### src/rtl/redundant_flit_checker.sv
// Receives primary and redundant flit copies, aligns them in FIFOs, compares head pairs, forwards the primary copy and
// falls back to one channel on timeout. Write-to-valid_out latency 2 cycles; inputs stall only on a full FIFO; output holds under !ready_out.

module fifo #(
  parameter int W     = 34,
  parameter int DEPTH = 4
) (
  input  logic         clk,
  input  logic         i_rst,
  input  logic         i_flush,
  input  logic         i_wr_vld,
  input  logic [W-1:0] i_wr_dat,
  input  logic         i_rd_rdy,
  output logic         o_full,
  output logic         o_rd_vld,
  output logic [W-1:0] o_rd_dat
);
  localparam int AW = $clog2(DEPTH);

  logic [W-1:0] r_mem [DEPTH];
  logic [AW:0]  r_wptr;
  logic [AW:0]  r_rptr;
  logic         w_empty;
  logic         w_wr;
  logic         w_rd;

  // Extra pointer MSB separates full from empty when the index bits match.
  assign w_empty  = (r_wptr == r_rptr);
  assign o_full   = (r_wptr[AW] != r_rptr[AW]) && (r_wptr[AW-1:0] == r_rptr[AW-1:0]);
  assign w_rd     = i_rd_rdy && !w_empty;
  assign w_wr     = i_wr_vld && (!o_full || w_rd);
  assign o_rd_vld = !w_empty;
  assign o_rd_dat = r_mem[r_rptr[AW-1:0]];

  always_ff @(posedge clk) begin
    if (i_rst || i_flush) begin
      r_wptr <= '0;
      r_rptr <= '0;
    end else begin
      if (w_wr) r_wptr <= r_wptr + 1'b1;
      if (w_rd) r_rptr <= r_rptr + 1'b1;
    end
  end

  always_ff @(posedge clk) begin
    if (w_wr && !i_rst && !i_flush) r_mem[r_wptr[AW-1:0]] <= i_wr_dat;
  end
endmodule


### config.mk
export PLATFORM = asap7
export DESIGN_NAME = fifo
export DESIGN_NICKNAME = d
export VERILOG_FILES = /design/src/rtl/redundant_flit_checker.sv
export SDC_FILE = /design/constraint.sdc
export NUM_CORES = 1
export LEC_CHECK = 0
export BUFFER_PORTS_ARGS = -buffer_cell BUFx2_ASAP7_75t_R
export CAP_MARGIN = 10
export CELL_PAD_IN_SITES_DETAIL_PLACEMENT = 1
export CELL_PAD_IN_SITES_GLOBAL_PLACEMENT = 2
export CORE_ASPECT_RATIO = 0.5
export CORE_MARGIN = 3
export CORE_UTILIZATION = 39
export CORNER = TC
export DETAILED_ROUTE_END_ITERATION = 10
export GPL_ROUTABILITY_DRIVEN = 0
export PLACE_DENSITY_LB_ADDON = 0.1
export SYNTH_ARGS = -nofsm -noshare
export SYNTH_HDL_FRONTEND = slang
export SYNTH_SLANG_ARGS = --single-unit
### constraint.sdc
# times in ps, capacitances in fF
create_clock -name clk -period 480 [get_ports clk]
set_input_delay 24 -clock clk [delete_from_list [all_inputs] [get_ports clk]]
set_output_delay 24 -clock clk [all_outputs]
set_load 2 [all_outputs]
==> results of run 1 <==
kinds of logic (layout without fill, tap and decap cells):
logic type	count (synthesis)	in the layout	share of synthesized area (%)
AO/OA/AOI/OAI	247	247	24.3
AND/OR/NAND/NOR	226	226	20.2
XOR/XNOR	7	7	1.13
flip-flops	144	144	42.2
buffers and inverters	210	324	12.1
metal layers:
metal | share of wire (%) | vias up | track usage [%]
M1 | - | 2951 | -
M2 | 42 | 4155 | 13.2
M3 | 47 | 265 | 11.9
M4 | 6.7 | 80 | 2.05
M5 | 4.0 | 0 | 2.13
M6 | 0 | 0 | 0
M7 | 0 | - | 0
layout make-up:
cell class                 count  area [um2]
multi-input combinational    480        45.5
fill                        1687         129
inverter                     144        6.30
tap                           80        2.33
timing repair buffer         152        11.4
clock buffer                  28        6.33
sequential                   144        42.0
path summary, 6_finish.rpt:
| path | startpoint | to | cells after the start |
|---|---|---|---|
| setup reg to reg | r_wptr[1] | r_mem[1][12] | 4 |
| hold / removal | i_wr_dat[0] | r_mem[3][0] | 4 |
| hold reg to reg | r_mem[0][14] | r_mem[0][14] | 2 |
| setup / recovery | register | o_rd_dat[13] | 4 |
where the power goes:
| group | internal (mW) | leakage (nW) | switching [mW] |
|---|---|---|---|
| registers | 0.434 | 32.5 | 0.0252 |
| logic | 0.0988 | 67.7 | 0.0727 |
| clock network | 0.265 | 9.52 | 0.149 |
| total | 0.798 | 110 | 0.247 |
metrics by stage:
stage	cells	hold slack [ps]	total power [mW]
floorplan	834	34.8	0.591
global placement	934	56.9	0.631
detailed placement	934	56.5	0.632
CTS	1026	0.247	1.05
global route	1028	0.362	1.08
finish	1028	1.70	1.05
tightest hold or removal path: cells and delay by family:
kind,cells,cell delay [ps]
buf+inv,2,35
compound gates,1,17
simple gates,1,15
sequential cells by signal, summed over array words and instances (netlist names), named ones only:
name and cells:
r_mem 136, r_wptr 3, r_rptr 3
repair_timing:
item                                   CTS  global route
gates resized for setup                  0             0
endpoints found under the hold margin  140             2
hold buffers                            64             2
synthesized netlist by cell type:
| library cell | n |
|---|---|
| AND3x1_ASAP7_75t_R | 104 |
| AND4x1_ASAP7_75t_R | 4 |
| OA31x2_ASAP7_75t_R | 1 |
| INVx1_ASAP7_75t_R | 144 |
| DFFHQNx1_ASAP7_75t_R | 144 |
| XOR2x2_ASAP7_75t_R | 3 |
| XNOR2x2_ASAP7_75t_R | 4 |
| OR5x1_ASAP7_75t_R | 1 |
| BUFx6f_ASAP7_75t_R | 7 |
| NAND2x2_ASAP7_75t_R | 3 |
| NAND2x1_ASAP7_75t_R | 35 |
| OAI21x1_ASAP7_75t_R | 1 |
| BUFx2_ASAP7_75t_R | 42 |
| OR4x1_ASAP7_75t_R | 1 |
| BUFx12f_ASAP7_75t_R | 1 |
| AO21x2_ASAP7_75t_R | 60 |
| NOR2x1_ASAP7_75t_R | 36 |
| OA21x2_ASAP7_75t_R | 35 |
| OA211x2_ASAP7_75t_R | 36 |
| AO21x1_ASAP7_75t_R | 114 |
| AND2x2_ASAP7_75t_R | 3 |
| AND5x1_ASAP7_75t_R | 1 |
| OR3x1_ASAP7_75t_R | 37 |
| BUFx3_ASAP7_75t_R | 16 |
| NAND3x1_ASAP7_75t_R | 1 |
==> results, run 1 <==
- The max-capacitance violation count is 0.
- The first detailed-routing pass ran for 4 iterations.
- CTS placed an instance of BUFx8_ASAP7_75t_R at the clock tree root.
- The clock tree buffer depth is 2.
- The largest net degree at the start of global routing is 81.
- In the layout the commonest cells are BUFx2_ASAP7_75t_R, INVx1_ASAP7_75t_R, DFFHQNx1_ASAP7_75t_R, AO21x1_ASAP7_75t_R, AND3x1_ASAP7_75t_R.
- Before CTS, the worst setup slack after placement is 140 ps.
- The residual antenna-violating net count after detailed routing is 0.
- Measured against its own limit, the worst slew margin works out to 18.0%.
- The number of buffers inserted by post-CTS setup repair is 0.
- The top cell family by delay on the critical path is compound AO/OA/AOI/OAI gates.
- The power density over cell area is 9180 nW/um2.
- Averaged over all synthesized cells, the footprint is 0.119 um2.
- Summed over all layers, the routed wires come to 2500 um.
- The worst supply voltage drop on vdd is 2.88 mV.
- In the detailed route, the total length drawn on M4 is 168 um.
- In the routed layout, each cell is associated on average with a via count of 7.25.
- Across all register-to-register paths, the minimum setup slack is 134 ps.
- The classification of the worst-slack hold path is input port to register.
- Counting every instance in the synthesized netlist gives 834.
- The first global-routing pass estimated 3780 um of wire.
- Cells fill 46.8% of the core in the end.
- Clock-pin slew was measured on the worst setup and hold paths at 12 ps.
- The area growth from synthesis to layout is 14.4%.
- The library cell used most frequently in the layout, excluding fill and tap cells, is BUFx2_ASAP7_75t_R.
- The final critical-path share of the clock period is 84.5%.
- After detailed routing, the wire length on M2 is 1050 um.
- The post-synthesis cell area is 99.5 um2.
- The placed instances occupy a cell area of 103 um2.
- Summed over all layers, the global routing overflow is 0.
- For this run, the number of Yosys warnings is 1.
- The initial core utilization is 40.9%.
- The routed length per instance is 2.43 um.
- In this run the worst path has a maximum fanout of 34.
- The area share of the largest cell type after synthesis is 42.2%.
- The launching element type of the critical path is a register.
- The flow ran to the end, and the final reports show no timing, DRC or antenna violations.
- The remaining design rule violation count is 0.
- The post-synthesis register bit count is 144.
- The floorplan die area is 494 um2.
- The post-layout worst setup margin is 74.4 ps.
- Counting distinct cell types in the post-synthesis netlist gives 25.
- In the final timing run, aggregate negative setup slack is 0 ps.
- Setup repair after global routing left no endpoint under its margin.
- The total number of placement rows is 40.
- The number of buffers added by the clock tree synthesis step is 17.
- The number of global-route vias before repair was 7180.
- The violation count after the first detailed-routing iteration is 144.
- The master of the slowest instance on the critical path is OA211x2_ASAP7_75t_R.
- The hold violation total from the final report is 0.
- The smallest clock period supported by the final layout is computed as 406 ps.
- The TritonCTS sink count is 144.
- The final clock skew is 8.15 ps.
- The data required time of the worst path is 456 ps.
- The number of antenna diodes is 0.
- The number of vias after detailed routing is 7451.
- The number of buffer cells added on primary ports is 74.
- The vertical die dimension is 17.3 um.
- The arrival time at the worst endpoint is 382 ps.
- The worst setup path is of the register to primary output kind.
- The leakage power figure is 110 nW.
- The placed wire-length estimate is 1420 um.
- At the pin with the least slew margin, the transition time is 262 ps.
- On the worst path, the slowest cell contributes a delay of 93 ps.
- The largest total area in the synthesized netlist belongs to DFFHQNx1_ASAP7_75t_R.
- Of the cells placed in the final design, the portion with a size suffix greater than 1 is 34.4%.
- The critical path goes through INVx1 -> OA211x2 -> AO21x1 -> BUFx2.
- The routed design uses 1180 um of M3 wire.
- The endpoint kind of the worst setup timing path is a primary output.
- When the netlist entered floorplanning its net count stood at 873.
- Summing the sequential cell areas from Yosys gives 42.2% of the chip area.
- The width of the die is 28.6 um.
- The number of buffers and inverters on the critical path is 2.
- Derived from the worst setup path, the maximum achievable clock frequency is 2470 MHz.
- After the last flow step, the layout net total stands at 978.
- The final number of setup-violating endpoints is 0.
- The region available for standard cell placement spans 243 um2.
- Global routing consumed, over all layers together, 6.03% of the routing resources.
- In this run the number of H-tree levels came out at 4.
- The final max-slew violation count is 0.
- By area the synthesized netlist is led by DFFHQNx1_ASAP7_75t_R, AO21x1_ASAP7_75t_R, AND3x1_ASAP7_75t_R.
- Pin placement for this block handled 75 I/O pins.
- Summing all non-filler instances in the final layout gives an area of 114 um2.
- The TritonCTS clock tree is done.
- The later pin in the worst-skew pair is clocked with a latency of 80 ps.
No activity file was read; power rests on OpenSTA's default activity.
==> run 2, diff against run 1 <==
--- a/config.mk
+++ b/config.mk
@@ -11,7 +11,7 @@
 export CELL_PAD_IN_SITES_GLOBAL_PLACEMENT = 2
 export CORE_ASPECT_RATIO = 0.5
 export CORE_MARGIN = 3
-export CORE_UTILIZATION = 39
+export CORE_UTILIZATION = 35
 export CORNER = TC
 export DETAILED_ROUTE_END_ITERATION = 10
 export GPL_ROUTABILITY_DRIVEN = 0
==> constraint.sdc (replaced) <==
# times in ps, capacitances in fF
create_clock -name clk -period 355 [get_ports clk]
set_input_delay 17.75 -clock clk [delete_from_list [all_inputs] [get_ports clk]]
set_output_delay 17.75 -clock clk [all_outputs]
set_load 2 [all_outputs]
==> run 2 against run 1 <==
  * Clock-buffer cell count grew 2
  * Cell count up 4.2%
  * Sequential share of layout area fell by 1.3 points
  * Critical path depth did not move
  * Register-to-register slack got worse by 110 ps
  * Global-route usage is 0.15 points lower
  * Sequential power grew 35%
  * Via count increased by 1.2%
  * Worst hold slack better by 1.4 ps
  * Highest routed layer unchanged
  * Power increased by 40%
==> results, run 2 (same netlist as run 1, synthesis figures left out) <==
- The timing endpoint of the critical path is o_rd_dat[8] (was o_rd_dat[13]).
- The class of the most critical setup path was register to primary output (unchanged).
- The endpoint kind of the worst setup timing path is a primary output (unchanged).
- The area growth from synthesis to layout was 18.6% (was 14.4%).
- The number of top-level design ports is 75 (unchanged).
- The final number of setup-violating endpoints is 0 (unchanged).
- The combinational share of power is 16.2% (was 16.4%).
- The overall power consumption came to 1.47 mW (was 1.05 mW).
- The transition time of the tightest slew-check pin came to 142 ps (was 262 ps).
- The relative slew slack was 55.5% (was 18.0%).
- The power share of the sequential group is 42.3% (was 44.0%).
- The final hold slack is 3.14 ps (was 1.70 ps).
- The max-capacitance violation count is 0 (unchanged).
- The most common library cell in the layout ignoring fill and taps is BUFx2_ASAP7_75t_R (unchanged).
- The floorplan die area is 535 um2 (was 494 um2).
- The worst reg2reg path endpoint is r_mem[1][14] (was r_mem[1][12]).
- The final layout net count came to 1011 (was 978).
- Unrepaired setup endpoints after global routing: false (unchanged).
- The final clock skew is 6.45 ps (was 8.15 ps).
- The violation count after the first detailed-routing iteration is 154 (was 144).
- The number of global-route vias before repair is 7316 (was 7180).
- The number of antenna diodes was 0 (unchanged).
- The internal power came to 1.12 mW (was 798 uW).
- The data required time of the worst path was 337 ps (was 456 ps).
- The width of the die was 29.8 um (was 28.6 um).
- The switching power of the nets is 346 uW (was 247 uW).
- The smallest clock period supported by the final layout is computed as 347 ps.
- The clock root buffer master is BUFx8_ASAP7_75t_R (unchanged).
- The final routed wirelength across all metal layers is 2630 um (was 2500 um).
- The routed length per instance came to 2.46 um (was 2.43 um).
- The placed wire-length estimate is 1550 um (was 1420 um).
- The net switching share of the total power is 23.6% (about the same).
- The footprint of the flip-flops and latches is 42.0 um2 (unchanged).
- The layout filler cell count is 1835 (was 1687).
- The number of vias after detailed routing was 7537 (was 7451).
- The timing-limited maximum frequency is 2880 MHz.
- The fraction of final layout cells with drive strength greater than 1 is 37.0% (was 34.4%).
- The classification of the worst-slack hold path is input port to register (unchanged).
- The worst supply voltage drop on vdd came to 4.80 mV (was 2.88 mV).
- The total number of placement rows came to 43 (was 40).
- The TritonCTS clock tree is done (unchanged).
- The critical-path maximum fanout was 68 (was 34).
- The final max-slew violation count is 0 (unchanged).
- The clock tree buffer depth was 2 (unchanged).
- The aggregate negative setup slack was 0 ps (unchanged).
- The initial core utilization was 36.0% (was 40.9%).
- The first-pass GRT wire length is 3930 um (was 3780 um).
- The setup slack on the worst flop-to-flop path is 24 ps (was 134 ps).
- The residual antenna-violating net count after detailed routing is 0 (unchanged).
- The number of buffers added by the clock tree synthesis step is 17 (unchanged).
- The leakage power figure is 117 nW (was 110 nW).
- The detailed-routing iteration count for the pre-antenna-repair pass came to 4 (unchanged).
- The arrival time at the worst endpoint is 330 ps (was 382 ps).
- The launching element type of the critical path is a register (unchanged).
- The TritonCTS sink count came to 144 (unchanged).
- The remaining design rule violation count is 0 (unchanged).
- The vertical die dimension came to 17.9 um (was 17.3 um).
- The relative contribution of the clock network to total power is 41.5% (was 39.6%).
- Highest-count cells in the layout ignoring fill and taps: BUFx2_ASAP7_75t_R, INVx1_ASAP7_75t_R, DFFHQNx1_ASAP7_75t_R, AO21x1_ASAP7_75t_R, AND3x1_ASAP7_75t_R (unchanged).
- The clock slew at the register clock pins of the worst setup and hold paths was 12 ps (about the same).
- The largest net degree at the start of global routing is 137 (was 81).
- The number of flip-flops in the largest register is 136 (unchanged).
- The via-per-instance ratio came to 7.04 (was 7.25).
- The number of levels the H-tree was split into is 4 (unchanged).
- The latest clock arrival within the worst-skew pair is 80 ps (about the same).
- The multi-input combinational cell area was 45.5 um2 (unchanged).
- The all-layer global routing usage is 5.88% (was 6.03%).
- The hold violation total from the final report came to 0 (unchanged).
- The residual overflow from global routing is 0 (unchanged).
- The path depth of the worst reg2reg path is 5 (was 4).
- The worst flop-to-flop path startpoint is r_wptr[2] (was r_wptr[1]).
- The placeable core region came to 276 um2 (was 243 um2).
- The final critical-path share of the clock period is 97.9%.
- Run status: completed (unchanged).
- The power density over cell area is 12400 nW/um2 (was 9180 nW/um2).
- The number of buffer cells added on primary ports is 74 (unchanged).
-- run 2: cell count changes in the layout (fill, tap and decap cells not counted), moves of 2 or more --
cell,before,now
BUFx3_ASAP7_75t_R,9,17
BUFx4f_ASAP7_75t_R,5,3
INVx3_ASAP7_75t_R,0,2
BUFx10_ASAP7_75t_R,0,4
BUFx2_ASAP7_75t_R,146,168
-- run 2: through the flow --
stage | util (%) | setup WS [ps] | instance area [um2] | std cells
5_1_grt | 42.7 | 0.292 | 118 | 1071
3_5_place_dp | 37.7 | 36.5 | 104 | 950
2_1_floorplan | - | 92.8 | 99.5 | 834
6_report | 42.7 | 7.61 | 118 | 1071
3_3_place_gp | 37.7 | 41.3 | 104 | 950
4_1_cts | 42.5 | 1.83 | 117 | 1066
-- run 2: metal layers --
metal	up-vias	routed length (um)	track usage, %
M6	0	0	0
M4	78	154	2.10
M1	3021	-	-
M3	281	1260	11.7
M2	4157	1130	12.9
M5	0	90	1.85
M7	-	0	0
-- run 2: critical path, cell delays in order, from the launching register on --
cell	delay, ps
DFFHQNx3_ASAP7_75t_R	81
BUFx24_ASAP7_75t_R	41
OA211x2_ASAP7_75t_R	54
AO21x1_ASAP7_75t_R	23
BUFx2_ASAP7_75t_R	22
-- run 2: how the worst min path moves through the flow --
| stage | from | to | slack, ps | cells past startpoint |
|---|---|---|---|---|
| 2_1_floorplan | i_wr_dat[7] | r_mem[0][7] | 29 | 1 |
| 3_3_place_gp | i_wr_dat[7] | r_mem[0][7] | 51 | 2 |
| 3_5_place_dp | i_wr_dat[7] | r_mem[0][7] | 51 | 2 |
| 4_1_cts | i_wr_dat[14] | r_mem[2][14] | 0.01 | 4 |
| 5_1_grt | i_wr_dat[33] | r_mem[2][33] | 0.09 | 4 |
| 6_report | i_wr_dat[14] | r_mem[2][14] | 3 | 4 |
-- run 2: power by group through the flow --
stage / logic (mW) / clock network, mW / registers (mW)
2_1_floorplan: 0.169 / 0 / 0.631
3_3_place_gp: 0.222 / 0 / 0.634
3_5_place_dp: 0.223 / 0 / 0.634
4_1_cts: 0.241 / 0.618 / 0.622
5_1_grt: 0.253 / 0.635 / 0.624
6_report: 0.237 / 0.610 / 0.621
-- run 2: what timing repair did --
item                                    CTS  global route
hold endpoints to repair                143             4
setup buffers                             0             0
hold buffers                             84             4
resized for setup                         0             1
endpoints found under the setup margin    0            34
-- run 2: area by class of cell --
cell class | instances | area share (%)
repair buffers | 185 | 12.4
clock inverters | 2 | 0.124
inverters | 144 | 5.35
well taps | 86 | 2.13
clock buffers | 30 | 5.86
multi-input cells | 480 | 38.5
flip-flops and latches | 144 | 35.6
==> run 3, diff against run 2 <==
--- a/config.mk
+++ b/config.mk
@@ -16,6 +16,7 @@
 export DETAILED_ROUTE_END_ITERATION = 10
 export GPL_ROUTABILITY_DRIVEN = 0
 export PLACE_DENSITY_LB_ADDON = 0.1
+export RECOVER_POWER = 50
 export SYNTH_ARGS = -nofsm -noshare
 export SYNTH_HDL_FRONTEND = slang
 export SYNTH_SLANG_ARGS = --single-unit
==> run 3 against run 2 <==
  * Clock skew increased by 0.37 ps
  * Power about the same
  * Global-route usage did not move
  * Largest power group unchanged
==> results, run 3 (same netlist as run 1, synthesis figures left out) <==
- The first-pass GRT wire length is 3930 um (unchanged).
- The all-layer global routing usage was 5.88% (unchanged).
- The top cell family by delay on the critical path is flip-flops (unchanged).
- The classification of the worst-slack hold path is input port to register (unchanged).
- The count of buffer and inverter cells on the critical path is 2 (unchanged).
- The power density over cell area came to 12400 nW/um2 (about the same).
- The number of flip-flops in the largest register is 136 (unchanged).
- The vertical die dimension is 17.9 um (unchanged).
- The leakage power figure is 116 nW (was 117 nW).
- The remaining design rule violation count is 0 (unchanged).
- The number of vias after detailed routing is 7539 (was 7537).
- The total M4 wirelength after detailed routing is 157 um (was 154 um).
- The TritonCTS clock tree is done (unchanged).
- The timing-limited maximum frequency is 2880 MHz (about the same).
- The layout filler cell count is 1840 (was 1835).
- The clock tree buffer depth is 2 (unchanged).
- The net switching share of the total power came to 23.5% (was 23.6%).
- The combinational share of power is 16.2% (about the same).
- The internal power is 1.12 mW (about the same).
- The final hold slack is 3.13 ps (was 3.14 ps).
- The relative slew slack came to 51.8% (was 55.5%).
- The final max-slew violation count is 0 (unchanged).
- The placeable core region is 276 um2 (unchanged).
- The wire length on M3 is 1260 um (about the same).
- The arrival time at the worst endpoint is 330 ps (about the same).
- The final routed wirelength across all metal layers is 2630 um (about the same).
- The final layout net count is 1011 (unchanged).
- The worst supply voltage drop on vdd came to 4.80 mV (about the same).
- The residual antenna-violating net count after detailed routing was 0 (unchanged).
- The critical-path maximum fanout was 68 (unchanged).
- The final clock skew came to 6.83 ps (was 6.45 ps).
- The clock root buffer master was BUFx8_ASAP7_75t_R (unchanged).
- The area growth from synthesis to layout came to 18.5% (was 18.6%).
- Unrepaired setup endpoints after global routing: false (unchanged).
- The most common library cell in the layout ignoring fill and taps is BUFx2_ASAP7_75t_R (unchanged).
- The largest net degree at the start of global routing is 137 (unchanged).
- The transition time of the tightest slew-check pin was 154 ps (was 142 ps).
- The routed length per instance is 2.45 um (was 2.46 um).
- The switching power of the nets is 346 uW (about the same).
- The power share of the sequential group is 42.3% (about the same).
- The M2 layer wirelength in the final routing is 1120 um (was 1130 um).
- The via-per-instance ratio came to 7.04 (about the same).
- The detailed-routing iteration count for the pre-antenna-repair pass came to 4 (unchanged).
- The fraction of final layout cells with drive strength greater than 1 is 36.9% (was 37.0%).
- The final number of setup-violating endpoints was 0 (unchanged).
- The latest clock arrival within the worst-skew pair is 80 ps (about the same).
- The violation count after the first detailed-routing iteration is 148 (was 154).
- The master of the slowest instance on the critical path was DFFHQNx3_ASAP7_75t_R (unchanged).
- The data required time of the worst path came to 337 ps (about the same).
- The number of levels the H-tree was split into was 4 (unchanged).
- The residual overflow from global routing is 0 (unchanged).
- The class of the most critical setup path is register to primary output (unchanged).
- The initial core utilization is 36.0% (unchanged).
- The number of top-level design ports was 75 (unchanged).
- The hold violation total from the final report came to 0 (unchanged).
- The launching element type of the critical path was a register (unchanged).
- The placed wire-length estimate is 1550 um (unchanged).
- The endpoint kind of the worst setup timing path is a primary output (unchanged).
- The total number of placement rows is 43 (unchanged).
- The max-capacitance violation count was 0 (unchanged).
- The aggregate negative setup slack came to 0 ps (unchanged).
- Cell Chain, Critical Path: BUFx24 -> OA211x2 -> AO21x1 -> BUFx2 (unchanged).
- The relative contribution of the clock network to total power was 41.5% (about the same).
- The clock slew at the register clock pins of the worst setup and hold paths came to 12 ps (about the same).
- The highest cell delay on the worst timing path is 81 ps (about the same).
- The number of global-route vias before repair is 7316 (unchanged).
- The clock period minus final worst setup slack was 347 ps (about the same).
- The TritonCTS sink count came to 144 (unchanged).
- The overall power consumption is 1.47 mW (about the same).
- The floorplan die area was 535 um2 (unchanged).
- The final critical-path share of the clock period came to 97.9% (about the same).
- The number of buffers added by the clock tree synthesis step is 17 (unchanged).
- The number of antenna diodes came to 0 (unchanged).
- Run status: completed (unchanged).
- The width of the die is 29.8 um (unchanged).
- Highest-count cells in the layout ignoring fill and taps: BUFx2_ASAP7_75t_R, INVx1_ASAP7_75t_R, DFFHQNx1_ASAP7_75t_R, AO21x1_ASAP7_75t_R, AND3x1_ASAP7_75t_R (unchanged).
- The number of buffer cells added on primary ports came to 74 (unchanged).
run 3: cell types whose count changed in the layout (fill, tap and decap cells not counted):
cell,previous run,this run
NAND2x2_ASAP7_75t_R,3,2
BUFx3_ASAP7_75t_R,17,13
BUFx2_ASAP7_75t_R,168,172
NAND2x1_ASAP7_75t_R,35,36
run 3: final cells by class:
| type | instances | area, um2 | share of cell area, % |
|---|---|---|---|
| clock buffers | 30 | 6.91 | 5.86 |
| multi-input cells | 480 | 45.4 | 38.5 |
| flip-flops and latches | 144 | 42.0 | 35.6 |
| clock inverters | 2 | 0.146 | 0.124 |
| inverters | 144 | 6.31 | 5.35 |
| repair buffers | 185 | 14.6 | 12.4 |
| well taps | 86 | 2.51 | 2.13 |
run 3: per-stage QoR:
step                utilization [%]  instance area (um2)  setup slack, ps  cells
floorplan                         -                 99.5             92.8    834
global placement               37.7                  104             41.3    950
detailed placement             37.7                  104             36.5    950
CTS                            42.5                  117             1.83   1066
global route                   42.6                  118            0.292   1071
finish                         42.6                  118             7.59   1071
run 3: routing by layer:
layer  global-route usage, %  vias up  share of wire, %
M5                      1.85        0               3.5
M6                         0        0                 0
M4                      2.10       80               6.0
M1                         -     3021                 -
M3                      11.7      272                48
M7                         0        -                 0
M2                      12.9     4166                43
run 3: path summary, 6_finish.rpt:
path / from / end / slack [ps] / depth (start not counted)
worst max-delay path: register / o_rd_dat[8] / 8 / 4
worst min-delay path: i_wr_dat[14] / r_mem[2][14] / 3 / 4
worst max register to register: r_wptr[2] / r_mem[1][14] / 29 / 5
worst min register to register: r_mem[0][23] / r_mem[0][23] / 65 / 2
run 3: power by group through the flow:
stage / sequential [mW] / clock (mW) / combinational [mW]
after floorplan: 0.631 / 0 / 0.169
after global placement: 0.634 / 0 / 0.222
after detailed placement: 0.634 / 0 / 0.223
after CTS: 0.622 / 0.618 / 0.241
after global routing: 0.624 / 0.635 / 0.253
final: 0.621 / 0.609 / 0.237
run 3: what timing repair did:
action	CTS	global route
setup endpoints to repair	0	34
resized for setup	0	1
hold buffers	84	4
hold endpoints to repair	143	4
setup buffers	0	0
run 3: worst min-delay path, delay by kind of cell:
family          cells  cell delay, ps
compound gates      1              16
buf+inv             2              34
simple gates        1              26
